`src/rtl/sync_fifo_pkg.sv`:
```
// Shared constants and helpers for the single-clock FIFO.
//   - Default geometry and almost-empty/almost-full levels.
//   - Helpers for depth and count width, derived from the address width.
//   - A legality check on the programmable levels, used at elaboration.
//   - Encoding of the per-cycle FIFO operation: accepted write and/or read.
package sync_fifo_pkg;

  localparam int unsigned DefaultDataW    = 8;
  localparam int unsigned DefaultAddrW    = 4;
  localparam int unsigned DefaultAeLevel  = 2;
  // almost_full defaults to this many entries below full
  localparam int unsigned DefaultAfMargin = 2;

  // Operation accepted this cycle, encoded as {write, read}
  typedef enum logic [1:0] {
    OpIdle  = 2'b00,
    OpRead  = 2'b01,
    OpWrite = 2'b10,
    OpBoth  = 2'b11
  } fifo_op_e;

  function automatic int unsigned depth_of(input int unsigned addr_w);
    return 32'd1 << addr_w;
  endfunction

  // count spans 0..DEPTH, so it needs one bit more than the RAM address
  function automatic int unsigned count_w(input int unsigned addr_w);
    return addr_w + 1;
  endfunction

  function automatic int unsigned default_af_level(input int unsigned addr_w);
    return depth_of(addr_w) - DefaultAfMargin;
  endfunction

  function automatic bit levels_ok(input int unsigned depth, input int unsigned af_level,
                                   input int unsigned ae_level);
    return (ae_level < af_level) && (af_level <= depth);
  endfunction

endpackage

```
`src/rtl/sdp_ram_core.sv`:
```
// Single-clock simple dual-port RAM with a registered read port.
//   clk_i      clock, all activity on posedge
//   rst_i      asynchronous active-high reset of the read register only
//   wr_en_i    write strobe; wr_data_i stored at wr_addr_i
//   rd_en_i    read strobe; rd_data_o loads mem[rd_addr_i] on the next edge
//   rd_data_o  registered read data, holds its value when rd_en_i is low
// The storage array itself is never reset.
module sdp_ram_core #(
  parameter int unsigned DATA_W = 8,
  parameter int unsigned ADDR_W = 4
) (
  input  logic              clk_i,
  input  logic              rst_i,
  input  logic              wr_en_i,
  input  logic [ADDR_W-1:0] wr_addr_i,
  input  logic [DATA_W-1:0] wr_data_i,
  input  logic              rd_en_i,
  input  logic [ADDR_W-1:0] rd_addr_i,
  output logic [DATA_W-1:0] rd_data_o
);

  localparam int unsigned Depth = 32'd1 << ADDR_W;

  logic [DATA_W-1:0] mem [Depth];
  logic [DATA_W-1:0] rd_data_q;

  always_ff @(posedge clk_i) begin
    if (wr_en_i) begin
      mem[wr_addr_i] <= wr_data_i;
    end
  end

  // Read-before-write on an address collision; the FIFO never reads a slot
  // that is being written in the same cycle, so no bypass is needed.
  always_ff @(posedge clk_i or posedge rst_i) begin
    if (rst_i) begin
      rd_data_q <= '0;
    end else if (rd_en_i) begin
      rd_data_q <= mem[rd_addr_i];
    end
  end

  assign rd_data_o = rd_data_q;

endmodule

```
`src/rtl/sync_fifo_ctrl.sv`:
```
// Single-clock FIFO controller around sdp_ram_core.
//   clk, rst           clock (posedge) and asynchronous active-high reset
//   wr_en, wr_data     write request; accepted only when not full
//   rd_en              read request; accepted only when not empty
//   rd_data, rd_valid  registered read word and its one-cycle valid pulse
//   full, empty        count == DEPTH / count == 0
//   almost_full/empty  count >= AF_LEVEL / count <= AE_LEVEL
//   count              occupancy 0..DEPTH
//   overflow/underflow sticky error flags, cleared by err_clr (set wins)
module sync_fifo_ctrl
  import sync_fifo_pkg::*;
#(
  parameter int unsigned DATA_W   = DefaultDataW,
  parameter int unsigned ADDR_W   = DefaultAddrW,
  parameter int unsigned AF_LEVEL = default_af_level(ADDR_W),
  parameter int unsigned AE_LEVEL = DefaultAeLevel
) (
  input  logic              clk,
  input  logic              rst,
  input  logic              wr_en,
  input  logic [DATA_W-1:0] wr_data,
  input  logic              rd_en,
  output logic [DATA_W-1:0] rd_data,
  output logic              rd_valid,
  output logic              full,
  output logic              empty,
  output logic              almost_full,
  output logic              almost_empty,
  output logic [ADDR_W:0]   count,
  output logic              overflow,
  output logic              underflow,
  input  logic              err_clr
);

  localparam int unsigned DEPTH = depth_of(ADDR_W);
  localparam int unsigned CntW  = count_w(ADDR_W);

  localparam logic [CntW-1:0] DepthCnt = DEPTH[CntW-1:0];
  localparam logic [CntW-1:0] AfCnt    = AF_LEVEL[CntW-1:0];
  localparam logic [CntW-1:0] AeCnt    = AE_LEVEL[CntW-1:0];
  localparam logic [CntW-1:0] One      = {{(CntW-1){1'b0}}, 1'b1};

  if (!levels_ok(DEPTH, AF_LEVEL, AE_LEVEL)) begin : gen_bad_levels
    $error("sync_fifo_ctrl: levels must satisfy AE_LEVEL < AF_LEVEL <= DEPTH");
  end

  // Pointers carry a wrap bit above the RAM address
  logic [CntW-1:0] wr_ptr_q, wr_ptr_d;
  logic [CntW-1:0] rd_ptr_q, rd_ptr_d;
  logic [CntW-1:0] count_q, count_d;
  logic            rd_valid_q;
  logic            overflow_q, overflow_d;
  logic            underflow_q, underflow_d;
  logic            wr_ok, rd_ok;
  fifo_op_e        op;

  // Flags come straight from the registered count
  always_comb begin
    full         = (count_q == DepthCnt);
    empty        = (count_q == '0);
    almost_full  = (count_q >= AfCnt);
    almost_empty = (count_q <= AeCnt);
  end

  always_comb begin
    wr_ok = wr_en && !full;
    rd_ok = rd_en && !empty;
    op    = fifo_op_e'({wr_ok, rd_ok});
  end

  always_comb begin
    wr_ptr_d    = wr_ok ? wr_ptr_q + One : wr_ptr_q;
    rd_ptr_d    = rd_ok ? rd_ptr_q + One : rd_ptr_q;
    count_d     = count_q;
    case (op)
      OpWrite: count_d = count_q + One;
      OpRead:  count_d = count_q - One;
      default: count_d = count_q;
    endcase
    // A fresh error in the same cycle as err_clr keeps the flag set
    overflow_d  = (wr_en && full)  ? 1'b1 : (err_clr ? 1'b0 : overflow_q);
    underflow_d = (rd_en && empty) ? 1'b1 : (err_clr ? 1'b0 : underflow_q);
  end

  always_ff @(posedge clk or posedge rst) begin
    if (rst) begin
      wr_ptr_q    <= '0;
      rd_ptr_q    <= '0;
      count_q     <= '0;
      rd_valid_q  <= 1'b0;
      overflow_q  <= 1'b0;
      underflow_q <= 1'b0;
    end else begin
      wr_ptr_q    <= wr_ptr_d;
      rd_ptr_q    <= rd_ptr_d;
      count_q     <= count_d;
      rd_valid_q  <= rd_ok;
      overflow_q  <= overflow_d;
      underflow_q <= underflow_d;
    end
  end

  sdp_ram_core #(
    .DATA_W (DATA_W),
    .ADDR_W (ADDR_W)
  ) u_ram (
    .clk_i     (clk),
    .rst_i     (rst),
    .wr_en_i   (wr_ok),
    .wr_addr_i (wr_ptr_q[ADDR_W-1:0]),
    .wr_data_i (wr_data),
    .rd_en_i   (rd_ok),
    .rd_addr_i (rd_ptr_q[ADDR_W-1:0]),
    .rd_data_o (rd_data)
  );

  assign count     = count_q;
  assign rd_valid  = rd_valid_q;
  assign overflow  = overflow_q;
  assign underflow = underflow_q;

endmodule

```
`config.mk`:
```
export PLATFORM = ihp-sg13g2
export DESIGN_NAME = sync_fifo_ctrl
export DESIGN_NICKNAME = d
export VERILOG_FILES = /design/src/rtl/sync_fifo_pkg.sv /design/src/rtl/sdp_ram_core.sv /design/src/rtl/sync_fifo_ctrl.sv
export SDC_FILE = /design/constraint.sdc
export NUM_CORES = 1
export LEC_CHECK = 0
export ABC_AREA = 1
export BUFFER_PORTS_ARGS = -buffer_cell sg13g2_buf_2
export CORE_MARGIN = 20
export CORE_UTILIZATION = 62
export CTS_BUF_LIST = sg13g2_buf_4
export DETAILED_ROUTE_END_ITERATION = 10
export GPL_TIMING_DRIVEN = 0
export PLACE_DENSITY = 0.84
export REMOVE_ABC_BUFFERS = 1
export SYNTH_ARGS = -nofsm -noshare
export SYNTH_HDL_FRONTEND = slang
export SYNTH_SLANG_ARGS = --single-unit
export TNS_END_PERCENT = 5
```
`constraint.sdc`:
```
create_clock -name clk -period 1.6 [get_ports clk]
set_clock_uncertainty 0.15 [all_clocks]
set_input_delay 0.16 -clock clk [delete_from_list [all_inputs] [get_ports clk]]
set_output_delay 0.16 -clock clk [all_outputs]
set_load 0.01 [all_outputs]
```
==> results of run 1 <==
[per-stage QoR]
step | setup TNS [ps] | setup slack, ps
5_1_grt | -76.1 | -45.2
3_3_place_gp | -6980 | -904
3_5_place_dp | -5730 | -794
6_report | 0 | 59.4
4_1_cts | 0 | 8.26
2_1_floorplan | 0 | 2.33
[cell usage after synthesis]
library cell | count | area share
a21oi_1 | 38 | 0.026
a22oi_1 | 3 | 0.0025
buf_1 | 22 | 0.012
buf_2 | 9 | 0.0062
buf_4 | 17 | 0.019
buf_8 | 2 | 0.0036
dfrbpq_1 | 152 | 0.56
inv_1 | 54 | 0.022
inv_2 | 3 | 0.0016
mux2_1 | 1 | 0.0014
nand2_1 | 243 | 0.13
nand2_2 | 18 | 0.015
nand2b_1 | 29 | 0.020
nand3_1 | 66 | 0.045
nor2_1 | 17 | 0.0093
nor2_2 | 3 | 0.0025
nor2b_1 | 4 | 0.0027
nor3_1 | 1 | 0.00069
nor3_2 | 4 | 0.0049
o21ai_1 | 142 | 0.098
tiehi | 1 | 0.00055
xnor2_1 | 9 | 0.0099
[state kept, by name, summed over array words and instances, names as in the netlist]
name             count
count                5
overflow             1
rd_ptr_q             4
rd_valid             1
u_ram.mem          128
u_ram.rd_data_o      8
underflow            1
wr_ptr_q             4
[timing repair]
item,4_1_cts,5_1_grt
setup endpoints to repair,34,59
resized for setup,32,40
hold buffers,8,0
setup buffers,4,2
endpoints found under the hold margin,14,0
pin swaps,3,5
[critical path: stages, from the launching register on]
cell      delay [ps]
dfrbpq_2         220
buf_8            110
inv_4             70
buf_8            100
nor2_2           100
buf_8            120
buf_8             90
a21oi_1           60
nand3_1           60
nand3_1          120
nand2_2           80
nand2_1           90
nand2_1           60
[layer usage]
layer / GRT usage / wire (um)
Metal5: 0 / 46
Metal4: 0.00471 / 1580
Metal3: 0.176 / 12100
Metal2: 0.285 / 14900
[cell families after synthesis]
group,synth area share
other,0.000550
and+or+nand+nor,0.234
buffers and inverters,0.0644
xor gates and xnor gates,0.00989
muxes,0.00137
DFF,0.564
AOI/OAI and AO/OA,0.126
[layout by cell type, fill, tap and decap left out, drive strengths merged]
| master | synthesis | routed |
|---|---|---|
| dfrbpq | 152 | 152 |
| dlygate4sd3 | 0 | 8 |
| nor2 | 20 | 20 |
| buf | 50 | 178 |
| nand2 | 261 | 261 |
| mux2 | 1 | 1 |
| nor3 | 5 | 5 |
| a21oi | 38 | 38 |
| a22oi | 3 | 3 |
| nor2b | 4 | 4 |
| inv | 57 | 65 |
| o21ai | 142 | 142 |
| tiehi | 1 | 128 |
| nand3 | 66 | 66 |
| xnor2 | 9 | 9 |
| nand2b | 29 | 29 |
[worst max path at each step]
stage | start | end | slack (ps) | cells after the start
after floorplan | rd_ptr_q[0]$_DFFE_PP0P_ | u_ram.rd_data_o[0]$_DFFE_PP0P_ | 2 | 9
after global placement | rd_ptr_q[0]$_DFFE_PP0P_ | u_ram.rd_data_o[7]$_DFFE_PP0P_ | -900 | 9
after detailed placement | rd_ptr_q[1]$_DFFE_PP0P_ | u_ram.rd_data_o[7]$_DFFE_PP0P_ | -790 | 15
after CTS | count[0]$_DFFE_PP0P_ | u_ram.mem[1][3]$_DFFE_PP_ | 8 | 8
after global routing | rd_ptr_q[1]$_DFFE_PP0P_ | u_ram.rd_data_o[4]$_DFFE_PP0P_ | -50 | 12
final | rd_ptr_q[1]$_DFFE_PP0P_ | u_ram.rd_data_o[4]$_DFFE_PP0P_ | 60 | 12
[power by group through the flow]
stage	registers [mW]	clock network, mW	logic (mW)
after floorplan	8.05	0	2.32
after global placement	8.25	0	3.25
after detailed placement	8.09	0	3.86
after CTS	8.05	2.12	4.05
after global routing	8.18	2.32	4.78
final	8.07	2.14	4.30
[cell type report]
type,count,area [um2]
Clock buffer,49,711
Clock inverter,8,43.5
Fill cell,884,4620
Inverter,57,319
Multi-Input combinational cell,578,4910
Sequential cell,152,7460
Tie cell,128,929
Timing Repair Buffer,137,1350
==> results.txt, run 1 <==
Status = finished, violations left
Failing checks = fanout limit
Final antenna-violating net count = 0
All-Layer GR Usage = 0.113
Initial DRC Count = 507
Non-Filler Instances = 1,109
Pwr dens = 923 nW/um2
Int Pwr = 10.3 mW
Tap Cells = 0
First-pass DRT Iterations = 5
RD Place Congestion = 0.474
NetSw = 4.26 mW
Final worst-path cycle share = 0.963
Area Overhead vs Synth = 19.0%
Worst vdd ir = 0.0168 V
Synthesized area per cell = 15.8 um2
Clock-pin slew on the worst setup and hold paths = 40 ps
CP endpoint kind = register
Clock Sinks = 152
Vias/cell = 5.89
Final Net Count = 1,116
FF+latch count, synth = 152
DP HPWL = 21.1 mm
Cells after synthesis = 838
CTS Buf Count = 49
Cell area after synthesis = 13,200 um2
Comb pwr share = 0.297
Root Driver = buf_4
Final Hold Vio Count = 0
Die Wd = 186 um
Min-Delay Startpoint = wr_data[2]
R2R Path End = u_ram.rd_data_o[4]$_DFFE_PP0P_
Die H = 186 um
Grt total ovfl = 0
Sw frac = 0.293
F_max = 0.649 GHz
Critical Path AT = 1660 ps
Crit path time final = 1540 ps
Max Slew Vio Count = 0
Via count = 6,528
WHS Endpoint = u_ram.mem[2][2]$_DFFE_PP_
Setup crit start kind = register
Static leakage power = 381 nW
Area after DPL = 14,600 um2
Final wirelength = 28.6 mm
Critical Path RT = 1710 ps
Vias in the first global route = 6,414
Post-layout instance area = 15,700 um2
Unrepaired setup endpoints after global routing = true
Reg2reg setup slack = 60 ps
Placed Cells = 1,041
Max-fanout violation count = 1
Later-pin clock latency in the skew report = 390 ps
CTS tree = done
Worst-Margin Slew = 352 ps
Fraction of layout cells with a size suffix above 1 = 0.143
Relative slew slack = 0.860
Worst hold path type = in2reg
# diodes = 0
Final setup vio count = 0
Port bufs = 32
Rows = 37
Netlist cell types = 22
I/O pins = 33
Worst R2R Start = rd_ptr_q[1]$_DFFE_PP0P_
Min Hold Slack = 28.8 ps
YS warnings = 1
Worst-path fanout max = 8
First-pass GRT wire length = 44.1 mm
Register area share after synthesis = 0.564
Post-route DRC = 0
CTS Buffer Depth = 3
Initial antenna violation count = 0
Starting Density = 0.649
Hold depth = 4
Critical path class = reg2reg
Largest net degree at the start of global routing = 17
FF-to-FF path depth = 12
Seq pwr share = 0.556
Die area = 34,600 um2
Htree depth = 5
Overall power = 14.5 mW
Avg WL per Cell = 25.8 um
Core Box Area = 20,300 um2
Post-Route Utilization = 0.773
Clock power share = 0.147
Max-cap viol count = 0
Power figures use the tool's default switching activity.
==> inputs of run 2 (changes only) <==
BUFFER_PORTS_ARGS = not set   (was -buffer_cell sg13g2_buf_2)
CORE_UTILIZATION = 30   (was 62)
DONT_BUFFER_PORTS = 1   (was not set)
PLACE_DENSITY = not set   (was 0.84)
==> run 2 against run 1 <==
Effect of this change:
- the run still ends with fanout limit unresolved
- non-clock buffer count fell by 25
- total power fell by 2.0%
- wire length fell by 5.2%
- core utilization fell by 41 points
- count of clock-buffer cells in the layout did not move
- largest cell class unchanged
==> results.txt, run 2 (synthesized netlist as in run 1, its figures left out) <==
Worst-Margin Slew = 308 ps (-43.1 ps)
Final WS setup = 87.5 ps (+28.2 ps)
Final wirelength = 27.1 mm (-5.2%)
Sw frac = 0.284 (-0.00950)
# diodes = 0 (unchanged)
Critical Path RT = 1720 ps (about the same)
Global Route Metal2 Usage = 0.139 (-0.146)
Metal3 GRT Util = 0.0985 (-0.0776)
Metal4 usage = 0.00183 (-0.00289)
Int Pwr = 10.2 mW (-0.73%)
Static leakage power = 1750 nW (+360%)
Final Net Count = 1,091 (-2.2%)
Core Box Area = 42,700 um2 (+110%)
Largest net degree at the start of global routing = 17 (unchanged)
Clock power share = 0.149 (+0.002)
CTS tree = done
Layer with the highest usage = Metal2
Placement Setup Slack = -702 ps (+92.4 ps)
CP most frequent cell = nand2_1
Htree depth = 5 (unchanged)
First-pass DRT Iterations = 4 (-1)
Grt total ovfl = 0 (unchanged)
DP HPWL = 20.0 mm (-5.6%)
TNS Setup = 0 ps (unchanged)
Post-route DRC = 0 (unchanged)
Port bufs = 0 (-100%)
Clock Sinks = 152 (unchanged)
Tap Cells = 0 (unchanged)
Final setup vio count = 0 (unchanged)
CP peak stage delay = 210 ps (about the same)
Setup crit start kind = register
FF/Latch Area = 7460 um2 (about the same)
Die area = 62,400 um2 (+80%)
Unrepaired setup endpoints after global routing = true
Most frequent cells in the layout = 241 x nand2_1, 145 x dfrbpq_1, 142 x o21ai_1
Number of flip-flops in the largest register = 128 (unchanged)
Initial antenna violation count = 0 (unchanged)
Pwr dens = 915 nW/um2 (-0.90%)
I/O pins = 33 (unchanged)
Cell Chain, Critical Path = buf_8 > inv_4 > buf_8 > nor2_2 > buf_1 > buf_4 > nand2_1 > nand3_1 > nor2_1 > nor2_1 > nand2_1 > nand2_1 > nand2_1 > nand2_1
Die Wd = 250 um (+34%)
Vias in the first global route = 6,114 (-4.7%)
Area Overhead vs Synth = 17.7%
Slowest cell on crit path = dfrbpq_2
F_max = 0.661 GHz (+1.9%)
Via count = 6,121 (-6.2%)
CTS Buffer Depth = 3 (unchanged)
Max Slew Vio Count = 0 (unchanged)
Max-fanout violation count = 1 (unchanged)
Clock-pin slew on the worst setup and hold paths = 40 ps (about the same)
Max-cap viol count = 0 (unchanged)
Final worst-path cycle share = 0.945 (-0.0176)
Critical Path AT = 1640 ps (-20 ps)
Overall power = 14.2 mW (-2.0%)
Root Driver = buf_4
Die H = 250 um (+34%)
Vias/cell = 5.65 (-4.1%)
Seq pwr share = 0.569 (+0.013)
Fill cell total of the finished layout = 2,786 (+220%)
CTS Buf Count = 49 (unchanged)
First-pass GRT wire length = 41.5 mm (-5.9%)
Worst vdd ir = 0.0212 V (+26%)
CP endpoint kind = register
Final Hold Vio Count = 0 (unchanged)
Comb pwr share = 0.282 (-0.015)
Starting Density = 0.309 (-0.340)
Worst setup path startpoint = rd_ptr_q[1]$_DFFE_PP0P_
NetSw = 4.04 mW (-5.2%)
Rows = 54 (+46%)
Relative slew slack = 0.877 (+0.0172)
All-Layer GR Usage = 0.0589 (-0.0545)
Most common cell after layout, fill and taps aside = nand2_1
Critical path class = reg2reg
Fraction of layout cells with a size suffix above 1 = 0.124 (-0.0198)
Area occupied by multi-input gates = 4920 um2 (+0.22%)
Worst hold path type = in2async
Initial DRC Count = 286 (-44%)
Final antenna-violating net count = 0 (unchanged)
Status = finished, violations left
Avg WL per Cell = 25.0 um (-3.0%)
RD Place Congestion = 0.461 (-2.7%)
Worst R2R Start = rd_ptr_q[1]$_DFFE_PP0P_
Later-pin clock latency in the skew report = 390 ps (about the same)
Worst-path fanout max = 8 (unchanged)
Top reg by flops = u_ram.mem
Failing checks = fanout limit
Crit path time final = 1510 ps (-28.2 ps)
[run 2: final cells by class]
class,instances,share of cell area
sequential,152,0.480
multi-input combinational,578,0.317
timing repair buffer,112,0.0741
tie,128,0.0598
clock buffer,49,0.0458
inverter,57,0.0206
clock inverter,8,0.00280
[run 2: path summary, 6_finish.rpt]
| check | cells after the start | end | slack, ps |
|---|---|---|---|
| max | 14 | u_ram.rd_data_o[0]$_DFFE_PP0P_ | 90 |
| min | 2 | rd_ptr_q[0]$_DFFE_PP0P_ | 20 |
| max reg2reg | 14 | u_ram.rd_data_o[0]$_DFFE_PP0P_ | 90 |
| min reg2reg | 2 | u_ram.mem[0][2]$_DFFE_PP_ | 140 |
| max in group asynchronous | 4 | overflow$_DFFE_PP0P_ | 770 |
| min in group clk | 3 | u_ram.mem[9][4]$_DFFE_PP_ | 40 |
[run 2: metrics by stage]
| stage | std cells | hold WS [ps] | instance area (um2) | util |
|---|---|---|---|---|
| 2_1_floorplan | 915 | 91.0 | 13600 | - |
| 3_3_place_gp | 915 | 101 | 13600 | 0.318 |
| 3_5_place_dp | 1007 | 100 | 14300 | 0.334 |
| 4_1_cts | 1075 | 0.596 | 15300 | 0.359 |
| 5_1_grt | 1084 | 17.2 | 15500 | 0.364 |
| 6_report | 1084 | 15.5 | 15500 | 0.364 |
[run 2: worst max-delay path, delay by kind of cell, from the launching register on]
family / cells / cell delay (ps)
buffers and inverters: 5 / 470
AND/OR/NAND/NOR: 9 / 570
flip-flops: 1 / 210
[run 2: metal layers]
| layer | wire (um) | vias to the layer above |
|---|---|---|
| Metal1 | - | 3203 |
| Metal2 | 13600 | 2790 |
| Metal3 | 12500 | 128 |
| Metal4 | 954 | 0 |
| Metal5 | 0 | - |
[run 2: what timing repair did]
item / CTS / global route
resized for setup: 47 / 33
setup buffers: 2 / 8
endpoints found under the setup margin: 39 / 98
pin swaps: 4 / 5
hold buffers: 11 / 2
hold endpoints to repair: 61 / 3
[run 2: power groups by stage]
stage	Combinational [mW]	Sequential [mW]	Clock, mW
6_report	4.01	8.09	2.11
5_1_grt	4.53	8.20	2.32
4_1_cts	3.80	8.12	2.13
3_5_place_dp	3.64	8.13	0
3_3_place_gp	3.07	8.31	0
2_1_floorplan	2.32	8.05	0
==> inputs of run 3 (changes only) <==
CORE_MARGIN = 18   (was 20)
CORE_UTILIZATION = 45   (was 30)
==> run 3 against run 2 <==
Effect of this change:
- clock power hardly changed
- first-iteration DRC count is 23% higher
- the flow still finishes with violations (fanout limit)
- sequential power hardly changed
- sequential cell count stayed put
- critical path type unchanged
- largest power group unchanged
- critical endpoint is now u_ram.rd_data_o[6]$_DFFE_PP0P_
==> results.txt, run 3 (synthesized netlist as in run 1, its figures left out) <==
Status = finished, violations left
Failing checks = fanout limit
Placement Setup Slack = -751 ps (-49.4 ps)
R2R Path End = u_ram.rd_data_o[6]$_DFFE_PP0P_
Top reg by flops = u_ram.mem
FF-to-FF path depth = 12 (-2)
Max-cap viol count = 0 (unchanged)
Post-layout instance area = 15,500 um2 (about the same)
Fraction of layout cells with a size suffix above 1 = 0.120 (-0.00358)
Reg2reg setup slack = 100 ps (+20 ps)
Later-pin clock latency in the skew report = 400 ps (about the same)
Setup crit start kind = register
Worst R2R Start = rd_ptr_q[1]$_DFFE_PP0P_
Crit path time final = 1500 ps (-15.0 ps)
Most frequent cells in the layout = 242 x nand2_1, 146 x dfrbpq_1, 142 x o21ai_1
DP HPWL = 21.1 mm (+5.7%)
Final Hold Vio Count = 0 (unchanged)
Final setup vio count = 0 (unchanged)
RD Place Congestion = 0.454 (-1.6%)
Largest net degree at the start of global routing = 17 (unchanged)
Max-fanout violation count = 1 (unchanged)
Core Box Area = 29,100 um2 (-32%)
Relative slew slack = 0.876 (-0.000936)
Initial DRC Count = 353 (+23%)
Pwr dens = 920 nW/um2 (+0.53%)
Min Hold Slack = 20.1 ps (+4.61 ps)
Max Slew Vio Count = 0 (unchanged)
Post-route DRC = 0 (unchanged)
CTS Buffer Depth = 3 (unchanged)
Cell depth of the worst setup path = 12 (-2)
CTS tree = done
Worst-Margin Slew = 311 ps (+2.34 ps)
Fill cell total of the finished layout = 1,700 (-39%)
Clock-pin slew on the worst setup and hold paths = 40 ps (about the same)
Vias/cell = 5.68 (+0.65%)
CP peak stage delay = 200 ps (about the same)
# diodes = 0 (unchanged)
Cell Chain, Critical Path = buf_8 > inv_4 > buf_8 > nor2_2 > buf_2 > buf_2 > nand2_1 > nand3_1 > nand3_1 > nand2_1 > nand2_1 > nand2_1
Final WS setup = 103 ps (+15.0 ps)
First-pass GRT wire length = 42.7 mm (+2.8%)
Die Wd = 207 um (-17%)
Worst-path fanout max = 8 (unchanged)
CP Buf/Inv Count = 5 (unchanged)
I/O pins = 33 (unchanged)
Vias in the first global route = 6,094 (-0.33%)
Grt total ovfl = 0 (unchanged)
Worst setup path startpoint = rd_ptr_q[1]$_DFFE_PP0P_
Area Overhead vs Synth = 17.7% (about the same)
Starting Density = 0.454 (+0.145)
First-pass DRT Iterations = 4 (unchanged)
Final worst-path cycle share = 0.936 (-0.00940)
Root Driver = buf_4
CP most frequent cell = nand2_1
CTS Buf Count = 49 (unchanged)
CP endpoint kind = register
Via count = 6,155 (+0.56%)
Most common cell after layout, fill and taps aside = nand2_1
Critical path class = reg2reg
Top Family by Delay on Critical Path = simple AND/OR/NAND/NOR gates
All-Layer GR Usage = 0.0900 (+0.0311)
Slowest cell on crit path = dfrbpq_2
Die area = 43,000 um2 (-31%)
Unrepaired setup endpoints after global routing = true
Avg WL per Cell = 26.3 um (+5.1%)
Post-Route Utilization = 0.535 (+0.171)
Worst hold path type = in2reg
Port bufs = 0 (unchanged)
Rows = 45 (-17%)
Final wirelength = 28.5 mm (+5.0%)
F_max = 0.668 GHz (+1.0%)
Initial antenna violation count = 0 (unchanged)
Die H = 207 um (-17%)
Final Net Count = 1,090 (-0.092%)
Number of flip-flops in the largest register = 128 (unchanged)
Htree depth = 5 (unchanged)
Area after DPL = 14,300 um2 (+0.10%)
Final antenna-violating net count = 0 (unchanged)
Critical Path RT = 1720 ps (about the same)
Worst vdd ir = 0.0226 V (+6.8%)
Critical Path AT = 1620 ps (-20 ps)
End of the critical path = u_ram.rd_data_o[6]$_DFFE_PP0P_
Clock Sinks = 152 (unchanged)
Static leakage power = 907 nW (-48%)
Tap Cells = 0 (unchanged)
## run 3: changes by cell type in the layout (fill, tap and decap cells not counted), moves of 2 or more
| cell | before | now |
|---|---|---|
| buf_1 | 55 | 57 |
| buf_2 | 28 | 26 |
| buf_4 | 59 | 57 |
| buf_8 | 6 | 11 |
| dlygate4sd3_1 | 13 | 9 |
| nor2_1 | 13 | 16 |
| nor2_2 | 7 | 4 |
## run 3: how the worst min path moves through the flow
stage | start | endpoint | slack (ps) | cells after the start
floorplan | err_clr | overflow$_DFFE_PP0P_ | 90 | 1
global placement | err_clr | overflow$_DFFE_PP0P_ | 100 | 1
detailed placement | err_clr | underflow$_DFFE_PP0P_ | 100 | 1
CTS | wr_data[4] | u_ram.mem[4][4]$_DFFE_PP_ | 20 | 3
global route | wr_data[3] | u_ram.mem[4][3]$_DFFE_PP_ | 10 | 3
finish | wr_data[3] | u_ram.mem[4][3]$_DFFE_PP_ | 20 | 3
## run 3: area by class of cell
type                    instances  area [um2]  share of cell area
inverters                      57         323              0.0208
repair buffers                111        1170              0.0754
clock inverters                 8        43.5             0.00280
tie cells                     128         929              0.0598
clock buffers                  49         711              0.0458
flip-flops and latches        152        7460               0.480
multi-input cells             578        4910               0.316
## run 3: metal layers
metal	up-vias	GRT usage	wire length, um
Metal4	4	0.00363	1100
Metal3	145	0.149	12700
Metal1	3203	-	-
Metal2	2803	0.215	14600
Metal5	-	0	7
## run 3: power by group
group | internal, mW | switching (mW) | total (mW)
clock network | 1.13 | 0.993 | 2.13
logic | 1.60 | 2.48 | 4.09
registers | 7.47 | 0.621 | 8.09
## run 3: tightest hold or removal path, stage by stage
cell	delay, ps
inv_1	60
buf_1	170
o21ai_1	110
## run 3: per-stage QoR
step | cells | total power [mW] | setup TNS, ps
3_5_place_dp | 1009 | 11.8 | -8280
6_report | 1083 | 14.3 | 0
5_1_grt | 1083 | 15.1 | -24.0
4_1_cts | 1079 | 14.2 | 0
2_1_floorplan | 915 | 10.4 | 0
3_3_place_gp | 915 | 11.4 | -7960
## run 3: timing repair
action,in CTS,in global routing
hold endpoints to repair,46,0
hold buffers,9,0
setup endpoints to repair,69,96
gates resized for setup,57,27
pin swaps,8,8
setup buffers,7,8
